## src/rtl/mips_pkg.sv

```systemverilog
// Shared definitions for the multicycle MIPS core: encodings, ALU operations,
// FSM states, datapath select codes and the ALU/funct helper functions.
package mips_pkg;

  localparam logic [5:0] OP_RTYPE = 6'h00;
  localparam logic [5:0] OP_LW    = 6'h23;
  localparam logic [5:0] OP_SW    = 6'h2B;
  localparam logic [5:0] OP_BEQ   = 6'h04;
  localparam logic [5:0] OP_ADDI  = 6'h08;
  localparam logic [5:0] OP_J     = 6'h02;

  localparam logic [5:0] FN_ADD = 6'h20;
  localparam logic [5:0] FN_SUB = 6'h22;
  localparam logic [5:0] FN_AND = 6'h24;
  localparam logic [5:0] FN_OR  = 6'h25;
  localparam logic [5:0] FN_SLT = 6'h2A;

  typedef enum logic [2:0] {
    ALU_ADD, ALU_SUB, ALU_AND, ALU_OR, ALU_SLT
  } alu_op_t;

  typedef enum logic [3:0] {
    S_FETCH, S_DECODE, S_MEM_ADDR, S_MEM_READ, S_MEM_WB, S_MEM_WRITE,
    S_EXECUTE, S_ALU_WB, S_ADDI_EXEC, S_ADDI_WB, S_BRANCH, S_JUMP, S_HALT
  } state_t;

  typedef enum logic [1:0] {
    PC_SEL_INC, PC_SEL_ALUOUT, PC_SEL_JUMP
  } pc_sel_t;

  typedef enum logic [1:0] {
    SRCB_B, SRCB_IMM, SRCB_IMM_SH2
  } srcb_sel_t;

  function automatic logic funct_legal(input logic [5:0] funct);
    logic ok;
    case (funct)
      FN_ADD, FN_SUB, FN_AND, FN_OR, FN_SLT: ok = 1'b1;
      default:                               ok = 1'b0;
    endcase
    return ok;
  endfunction

  function automatic alu_op_t funct_to_alu(input logic [5:0] funct);
    alu_op_t op;
    case (funct)
      FN_SUB:  op = ALU_SUB;
      FN_AND:  op = ALU_AND;
      FN_OR:   op = ALU_OR;
      FN_SLT:  op = ALU_SLT;
      default: op = ALU_ADD;
    endcase
    return op;
  endfunction

  function automatic logic [31:0] alu_eval(input alu_op_t op, input logic [31:0] a,
                                           input logic [31:0] b);
    logic [31:0] r;
    case (op)
      ALU_ADD: r = a + b;
      ALU_SUB: r = a - b;
      ALU_AND: r = a & b;
      ALU_OR:  r = a | b;
      ALU_SLT: r = {31'd0, ($signed(a) < $signed(b))};
      default: r = a + b;
    endcase
    return r;
  endfunction

endpackage

```

## src/rtl/mips_mc_controller.sv

```systemverilog
// Multicycle controller: per-instruction state sequencing, decode, and the
// enables/selects that steer the datapath and the unified memory port.
module mips_mc_controller
  import mips_pkg::*;
(
  input  logic      clock,
  input  logic      reset,
  input  logic [5:0] opcode,
  input  logic [5:0] funct,
  input  logic      mem_ready,
  input  logic      a_eq_b,
  output logic      ir_we,
  output logic      pc_we,
  output pc_sel_t   pc_sel,
  output logic      ab_we,
  output logic      aluout_we,
  output logic      srca_pc,
  output srcb_sel_t srcb_sel,
  output alu_op_t   alu_op,
  output logic      mdr_we,
  output logic      rf_we,
  output logic      rf_dst_rd,
  output logic      rf_src_mdr,
  output logic      addr_aluout,
  output logic      mem_req,
  output logic      mem_we,
  output logic      retire,
  output logic      halted
);

  state_t state_q, state_d;
  logic   req_s, we_s, retire_s, halt_s;

  // State register
  always_ff @(posedge clock) begin
    if (reset) begin
      state_q <= S_FETCH;
    end else begin
      state_q <= state_d;
    end
  end

  // Next-state and control decode
  always_comb begin
    state_d     = state_q;
    ir_we       = 1'b0;
    pc_we       = 1'b0;
    pc_sel      = PC_SEL_INC;
    ab_we       = 1'b0;
    aluout_we   = 1'b0;
    srca_pc     = 1'b0;
    srcb_sel    = SRCB_B;
    alu_op      = ALU_ADD;
    mdr_we      = 1'b0;
    rf_we       = 1'b0;
    rf_dst_rd   = 1'b0;
    rf_src_mdr  = 1'b0;
    addr_aluout = 1'b0;
    req_s       = 1'b0;
    we_s        = 1'b0;
    retire_s    = 1'b0;
    halt_s      = 1'b0;
    case (state_q)
      S_FETCH: begin
        req_s = 1'b1;
        if (mem_ready) begin
          ir_we   = 1'b1;
          pc_we   = 1'b1;
          state_d = S_DECODE;
        end else begin
          state_d = S_FETCH;
        end
      end
      S_DECODE: begin
        // Branch target is formed speculatively from the already-incremented PC.
        ab_we     = 1'b1;
        aluout_we = 1'b1;
        srca_pc   = 1'b1;
        srcb_sel  = SRCB_IMM_SH2;
        case (opcode)
          OP_LW, OP_SW: state_d = S_MEM_ADDR;
          OP_RTYPE: begin
            if (funct_legal(funct)) begin
              state_d = S_EXECUTE;
            end else begin
              state_d = S_HALT;
            end
          end
          OP_BEQ:  state_d = S_BRANCH;
          OP_ADDI: state_d = S_ADDI_EXEC;
          OP_J:    state_d = S_JUMP;
          default: state_d = S_HALT;
        endcase
      end
      S_MEM_ADDR: begin
        aluout_we = 1'b1;
        srcb_sel  = SRCB_IMM;
        if (opcode == OP_SW) begin
          state_d = S_MEM_WRITE;
        end else begin
          state_d = S_MEM_READ;
        end
      end
      S_MEM_READ: begin
        req_s       = 1'b1;
        addr_aluout = 1'b1;
        if (mem_ready) begin
          mdr_we  = 1'b1;
          state_d = S_MEM_WB;
        end else begin
          state_d = S_MEM_READ;
        end
      end
      S_MEM_WB: begin
        rf_we      = 1'b1;
        rf_src_mdr = 1'b1;
        retire_s   = 1'b1;
        state_d    = S_FETCH;
      end
      S_MEM_WRITE: begin
        req_s       = 1'b1;
        we_s        = 1'b1;
        addr_aluout = 1'b1;
        if (mem_ready) begin
          retire_s = 1'b1;
          state_d  = S_FETCH;
        end else begin
          state_d = S_MEM_WRITE;
        end
      end
      S_EXECUTE: begin
        aluout_we = 1'b1;
        alu_op    = funct_to_alu(funct);
        state_d   = S_ALU_WB;
      end
      S_ALU_WB: begin
        rf_we     = 1'b1;
        rf_dst_rd = 1'b1;
        retire_s  = 1'b1;
        state_d   = S_FETCH;
      end
      S_ADDI_EXEC: begin
        aluout_we = 1'b1;
        srcb_sel  = SRCB_IMM;
        state_d   = S_ADDI_WB;
      end
      S_ADDI_WB: begin
        rf_we    = 1'b1;
        retire_s = 1'b1;
        state_d  = S_FETCH;
      end
      S_BRANCH: begin
        if (a_eq_b) begin
          pc_we  = 1'b1;
          pc_sel = PC_SEL_ALUOUT;
        end else begin
          pc_we  = 1'b0;
        end
        retire_s = 1'b1;
        state_d  = S_FETCH;
      end
      S_JUMP: begin
        pc_we    = 1'b1;
        pc_sel   = PC_SEL_JUMP;
        retire_s = 1'b1;
        state_d  = S_FETCH;
      end
      S_HALT: begin
        halt_s  = 1'b1;
        state_d = S_HALT;
      end
      default: state_d = S_FETCH;
    endcase
  end

  // Reset abandons the current instruction, so no strobe may escape meanwhile.
  assign mem_req = req_s & ~reset;
  assign mem_we  = we_s & ~reset;
  assign retire  = retire_s & ~reset;
  assign halted  = halt_s & ~reset;

endmodule

```

## src/rtl/mips_multicycle.sv

```systemverilog
// Multicycle MIPS-32 processor top: datapath registers, register file and ALU,
// sequenced by mips_mc_controller over a single request/ready memory port.
module mips_multicycle
  import mips_pkg::*;
#(
  parameter logic [31:0] RESET_PC  = 32'h0000_0000,
  parameter int          REG_COUNT = 32
) (
  input  logic        clock,
  input  logic        reset,
  output logic        mem_req,
  output logic        mem_we,
  output logic [31:0] mem_addr,
  output logic [31:0] mem_wdata,
  input  logic [31:0] mem_rdata,
  input  logic        mem_ready,
  output logic        retire,
  output logic        halted,
  output logic [31:0] pc
);

  localparam int         IDX_W     = $clog2(REG_COUNT);
  localparam logic [5:0] REG_LIMIT = 6'(REG_COUNT);

  logic [31:0] pc_q, pc_d, ir_q, ir_d, a_q, a_d, b_q, b_d;
  logic [31:0] aluout_q, aluout_d, mdr_q, mdr_d;
  logic [31:0] rf_q [REG_COUNT];
  logic [31:0] rf_d [REG_COUNT];

  logic        ir_we_s, pc_we_s, ab_we_s, aluout_we_s, srca_pc_s, mdr_we_s;
  logic        rf_we_s, rf_dst_rd_s, rf_src_mdr_s, addr_aluout_s;
  pc_sel_t     pc_sel_s;
  srcb_sel_t   srcb_sel_s;
  alu_op_t     alu_op_s;

  logic [4:0]  rs_s, rt_s, rd_s, wa_s;
  logic [31:0] imm_s, rs_val_s, rt_val_s, srca_s, srcb_s, alu_res_s, wdata_s;

  assign rs_s  = ir_q[25:21];
  assign rt_s  = ir_q[20:16];
  assign rd_s  = ir_q[15:11];
  assign imm_s = {{16{ir_q[15]}}, ir_q[15:0]};

  mips_mc_controller u_ctrl (
    .clock       (clock),
    .reset       (reset),
    .opcode      (ir_q[31:26]),
    .funct       (ir_q[5:0]),
    .mem_ready   (mem_ready),
    .a_eq_b      (a_q == b_q),
    .ir_we       (ir_we_s),
    .pc_we       (pc_we_s),
    .pc_sel      (pc_sel_s),
    .ab_we       (ab_we_s),
    .aluout_we   (aluout_we_s),
    .srca_pc     (srca_pc_s),
    .srcb_sel    (srcb_sel_s),
    .alu_op      (alu_op_s),
    .mdr_we      (mdr_we_s),
    .rf_we       (rf_we_s),
    .rf_dst_rd   (rf_dst_rd_s),
    .rf_src_mdr  (rf_src_mdr_s),
    .addr_aluout (addr_aluout_s),
    .mem_req     (mem_req),
    .mem_we      (mem_we),
    .retire      (retire),
    .halted      (halted)
  );

  // Register-file reads; indices beyond the implemented file read as zero
  always_comb begin
    rs_val_s = 32'd0;
    rt_val_s = 32'd0;
    if ({1'b0, rs_s} < REG_LIMIT) begin
      rs_val_s = rf_q[rs_s[IDX_W-1:0]];
    end else begin
      rs_val_s = 32'd0;
    end
    if ({1'b0, rt_s} < REG_LIMIT) begin
      rt_val_s = rf_q[rt_s[IDX_W-1:0]];
    end else begin
      rt_val_s = 32'd0;
    end
  end

  // ALU operand selection and evaluation
  always_comb begin
    srca_s = srca_pc_s ? pc_q : a_q;
    case (srcb_sel_s)
      SRCB_B:       srcb_s = b_q;
      SRCB_IMM:     srcb_s = imm_s;
      SRCB_IMM_SH2: srcb_s = {imm_s[29:0], 2'b00};
      default:      srcb_s = b_q;
    endcase
    alu_res_s = alu_eval(alu_op_s, srca_s, srcb_s);
  end

  // Next values of the datapath holding registers
  always_comb begin
    pc_d     = pc_q;
    ir_d     = ir_q;
    a_d      = a_q;
    b_d      = b_q;
    aluout_d = aluout_q;
    mdr_d    = mdr_q;
    if (pc_we_s) begin
      case (pc_sel_s)
        PC_SEL_INC:    pc_d = pc_q + 32'd4;
        PC_SEL_ALUOUT: pc_d = aluout_q;
        PC_SEL_JUMP:   pc_d = {pc_q[31:28], ir_q[25:0], 2'b00};
        default:       pc_d = pc_q;
      endcase
    end else begin
      pc_d = pc_q;
    end
    if (ir_we_s) begin
      ir_d = mem_rdata;
    end else begin
      ir_d = ir_q;
    end
    if (ab_we_s) begin
      a_d = rs_val_s;
      b_d = rt_val_s;
    end else begin
      a_d = a_q;
      b_d = b_q;
    end
    if (aluout_we_s) begin
      aluout_d = alu_res_s;
    end else begin
      aluout_d = aluout_q;
    end
    if (mdr_we_s) begin
      mdr_d = mem_rdata;
    end else begin
      mdr_d = mdr_q;
    end
  end

  // Register-file write port; $0 and out-of-range indices discard writes
  always_comb begin
    rf_d    = rf_q;
    wa_s    = rf_dst_rd_s ? rd_s : rt_s;
    wdata_s = rf_src_mdr_s ? mdr_q : aluout_q;
    if (rf_we_s && (wa_s != 5'd0) && ({1'b0, wa_s} < REG_LIMIT)) begin
      rf_d[wa_s[IDX_W-1:0]] = wdata_s;
    end else begin
      rf_d = rf_q;
    end
  end

  // Datapath and register-file state
  always_ff @(posedge clock) begin
    if (reset) begin
      pc_q     <= RESET_PC;
      ir_q     <= 32'd0;
      a_q      <= 32'd0;
      b_q      <= 32'd0;
      aluout_q <= 32'd0;
      mdr_q    <= 32'd0;
      for (int i = 0; i < REG_COUNT; i++) begin
        rf_q[i] <= 32'd0;
      end
    end else begin
      pc_q     <= pc_d;
      ir_q     <= ir_d;
      a_q      <= a_d;
      b_q      <= b_d;
      aluout_q <= aluout_d;
      mdr_q    <= mdr_d;
      rf_q     <= rf_d;
    end
  end

  assign mem_addr  = addr_aluout_s ? aluout_q : pc_q;
  assign mem_wdata = b_q;
  assign pc        = pc_q;

endmodule

```

## config.mk

```make
export PLATFORM = asap7
export DESIGN_NAME = mips_multicycle
export DESIGN_NICKNAME = d
export VERILOG_FILES = /design/src/rtl/mips_pkg.sv /design/src/rtl/mips_mc_controller.sv /design/src/rtl/mips_multicycle.sv
export SDC_FILE = /design/constraint.sdc
export NUM_CORES = 2
export LEC_CHECK = 0
export BUFFER_PORTS_ARGS = -buffer_cell BUFx4_ASAP7_75t_R
export CAP_MARGIN = 20
export CORE_MARGIN = 0.5
export CORE_UTILIZATION = 40
export CORNER = BC
export CTS_CLUSTER_SIZE = 12
export DETAILED_ROUTE_END_ITERATION = 7
export PLACE_DENSITY = 0.65
export SYNTH_ARGS = -nofsm -noshare
export SYNTH_HDL_FRONTEND = slang
export SYNTH_HIERARCHICAL = 1
export SYNTH_MINIMUM_KEEP_SIZE = 0
export SYNTH_SLANG_ARGS = --single-unit
```

## constraint.sdc

```tcl
# times in ps, capacitances in fF
create_clock -name clock -period 755 [get_ports clock]
set_clock_uncertainty 5 [all_clocks]
set_input_delay 113.25 -clock clock [delete_from_list [all_inputs] [get_ports clock]]
set_output_delay 113.25 -clock clock [all_outputs]
set_load 2 [all_outputs]
```

==> summary.md <==
The logic depth of the worst register-to-register path was 17; the max-capacitance violation count was 0. The flow ran to the end, and the final reports show no timing, DRC or antenna violations. The logs give 817 ps for the required time at the endpoint of the critical path and 0 for the post-cts gate resize count.

The net count of the finished layout is 8903. Entering global routing, the biggest net connects 140 pins. The final max-slew violation count is 0, and the floorplan die height is 54.02 um. The combinational fraction of design power was 57.9%; the area share of the largest cell type after synthesis was 30.81%.

The global placement routability congestion was 0.6525; the total power divided by cell area was 12030 mW/mm^2. The H-tree was split into 3 levels. The clock network accounts for 21.2% of the total power. The hold violation total from the final report was 0; the remaining antenna violation count was 0. Buffers placed on the I/O ports in this run total 134. For the area enclosed by the die boundary, the log shows 0.002918 sq mm. TritonCTS created 108 clock buffers.

Detail-routed net length per standard cell: 3.931 um. The first TritonRoute pass finished after 6 iterations. The first global-routing pass estimated 51500 um of wire. The number of primary I/O pins came out at 135.

By instance count, the leading cell after synthesis is OA211x2. The register bit total from synthesis came out at 1188. For this run, the number of Yosys warnings is 33. The repair_antennas step left the layout with diodes totalling 0. In the synthesized netlist, the number of instances is 9503.

The tools report the number of global-route vias before repair as 78750. TritonCTS built the clock tree. The fraction of the cycle the final worst path needs was 84.26%; the final-layout setup total negative slack was 0 ps. The end point of the critical path was aluout_q[21]. The worst setup path is launched from a flop.

For this run, the leading register cell type out of synthesis is DFFHQNx1. The part of the power in registers is 20.9%, and the total setup violations reported at the end of the flow is 0. For this run, design rule violations remaining after detail routing come to 0. The kind of critical path was flop to flop. For this configuration, the core starts out at a cell density of 40.10%. The detailed router placed 95000 vias in this run.

The number of different library cells used by synthesis comes to 48. The clock-pin slew on the worst setup and hold paths was 10 ps; the share of the yosys chip area belonging to registers was 30.81%. The net count of the mapped netlist came out at 9541.

The timing startpoint of the critical path was u_ctrl/state_q[0]. The cell sitting at the root of the clock tree is a BUFx16f. The logs give 14.56% for the total global routing track utilization and 90 ps for the insertion delay of the later-clocked pin in the worst-skew pair. Cell internal power was estimated by the tool at 8.143 mW. The switching share of power came out at 40.98%. At the pin with the least slew margin, the transition time is 302.6 ps. Static timing analysis puts the maximum clock frequency at 1.572 GHz.

The clock passes through at most 3 buffers. IR analysis of the VDD net gives a maximum drop of 5471 uV. By area the synthesized netlist is led by DFFHQNx1 31%, OA211x2 21%, NAND2x1 12%. Summing internal, switching and leakage power gives 13.80 mW.

In the synthesized netlist the async set-or-reset flop fraction comes to 0%. Cells fill 40.93% of the core in the end. Timing analysis after detailed placement gives a worst setup slack of 147.7 ps. The worst register-to-register path ends at aluout_q[21]. Relative to the synthesized area, the layout overhead comes to 2.057%. The final layout contains routed wiring with a total length of 37230 um. The worst register-to-register path begins at u_ctrl/state_q[0]. The number of clock sinks seen by CTS came out at 1188. The worst hold path belongs to the class flop to flop. For the number of rows created at floorplan, the log shows 196. The type of element capturing the critical path was a flop. In this run the static leakage power is 853.0 nW. The run gives 5.437% as the remaining max-slew budget at the tightest pin. In this run the worst path has a maximum fanout of 70.

Once detailed placement completed, the half-perimeter wirelength came to 21940 um. The worst register-to-register path has a setup slack of 119 ps. For the synthesized area, the log shows 0.001124 sq mm.

Placeable core area: 0.002803 sq mm. Global routing finished with a remaining overflow of 0. The die width was 54.02 um.

The least setup slack across all paths after layout came out at 118.9 ps. Counting I/O delays and the setup requirement, the final critical path takes 636.1 ps. The per-cell via count in the routed design was 10.03. After synthesis, the most frequently instantiated cells are 2066 x OA211x2, 1573 x NAND2x1, 1188 x DFFHQNx1. Setup repair after global routing left no endpoint under its margin. The largest total area in the synthesized netlist belongs to DFFHQNx1. The number of setup buffers added after CTS is 0.

Dividing the synthesized area by the synthesized cell count gives 0.1183 sq um. Cells with a size suffix above 1 make up 36.73% of the layout. The starting DRC count in detailed routing is 3545. For the total of hold buffers inserted after clock tree synthesis, the log shows 0. For this design the total switching power over the nets is 5.654 mW. STA puts the critical path data arrival time at 699 ps.
## through the flow
| step | instances | area [sq um] | hold WS, ps |
|---|---|---|---|
| global route | 9471 | 1147 | 38.37 |
| CTS | 9468 | 1146 | 25.95 |
| floorplan | 9503 | 1124 | 38.61 |
| detailed placement | 9342 | 1097 | 42.92 |
| global placement | 9341 | 1096 | 41.34 |
| finish | 9471 | 1147 | 43.41 |
## per-layer routing
metal / global-route usage (%) / wire length [um] / vias to the layer above
M1: - / - / 32470
M2: 33.21 / 12210 / 52200
M3: 29.49 / 17800 / 9372
M4: 5.362 / 6030 / 924
M5: 2.852 / 1156 / 35
M6: 0 / 22 / 8
M7: 0.01890 / 11 / -
## worst max-delay path, cell delays in order (launching register included)
cell and delay, ps:
DFFHQNx1 72, INVx2 25, AND2x4 22, AND3x4 53, XNOR2x2 84, NAND2x1 34, AND3x1 39, INVx1 15
FAx1 28, AO32x1 25, AO31x2 21, AND5x1 35, OA211x2 22, OR3x1 23, XNOR2x2 28, AOI21x1 7
OA211x2 35, AOI211x1 10
## power by group through the flow
stage,clock network (mW),registers (mW),logic (mW)
final,2.92,2.88,8.00
after global routing,2.99,2.89,8.12
after CTS,2.91,2.88,7.76
after detailed placement,0,2.95,7.75
after global placement,0,2.95,7.71
after floorplan,0,2.80,6.83
## flip-flops by register name, indices dropped and copies added (netlist names)
name / flops
rf_q: 992
a_q: 32
aluout_q: 32
ir_q: 32
mdr_q: 32
mem_wdata: 32
pc: 32
u_ctrl/state_q: 4
## cell usage in the layout, fill, tap and decap left out, types with 13 or more instances in the layout
cell type  count
AOI22x1       13
AO221x1       57
NAND2x2       19
OAI22x1       77
INVx1        675
OR3x1        478
NOR2x1       239
AO21x1       980
XOR2x2        37
OAI21x1       22
AO32x1        15
BUFx6f        37
MAJx2         53
OR2x2         38
AO31x2        19
BUFx24        99
BUFx16f       13
DFFHQNx1    1180
AND4x1        45
AOI21x1       49
OR4x1         39
XNOR2x2       57
OA21x2       305
AND2x2       188
NAND2x1     1554
BUFx3        111
AND3x1       155
BUFx4        134
OA211x2     2066
## final cells by class
type | count | area, sq um
flip-flops and latches | 1188 | 346.6
clock buffers | 119 | 46.99
well taps | 590 | 17.20
fillers | 13150 | 1656
multi-input cells | 6595 | 673.6
clock inverters | 7 | 2.654
repair buffers | 286 | 30.06
inverters | 686 | 30.27
## worst min path at each step
stage | start | to | slack [ps] | cells past startpoint
6_report | aluout_q[26] | aluout_q[26] | 43 | 1
5_1_grt | mem_rdata[29] | mdr_q[29] | 38 | 2
4_1_cts | mem_rdata[29] | mdr_q[29] | 26 | 2
3_5_place_dp | aluout_q[26] | aluout_q[26] | 43 | 1
3_3_place_gp | aluout_q[26] | aluout_q[26] | 41 | 1
2_1_floorplan | aluout_q[26] | aluout_q[26] | 39 | 1
## logic make-up after synthesis
| group | synth area share (%) |
|---|---|
| XOR/XNOR | 1.372 |
| AND/OR/NAND/NOR | 22.00 |
| AO/OA/AOI/OAI | 35.72 |
| buffers and inverters | 9.422 |
| flip-flops | 30.81 |
| adder cells (fa/ha/maj) | 0.6731 |
(Power assumes the default switching activity.)
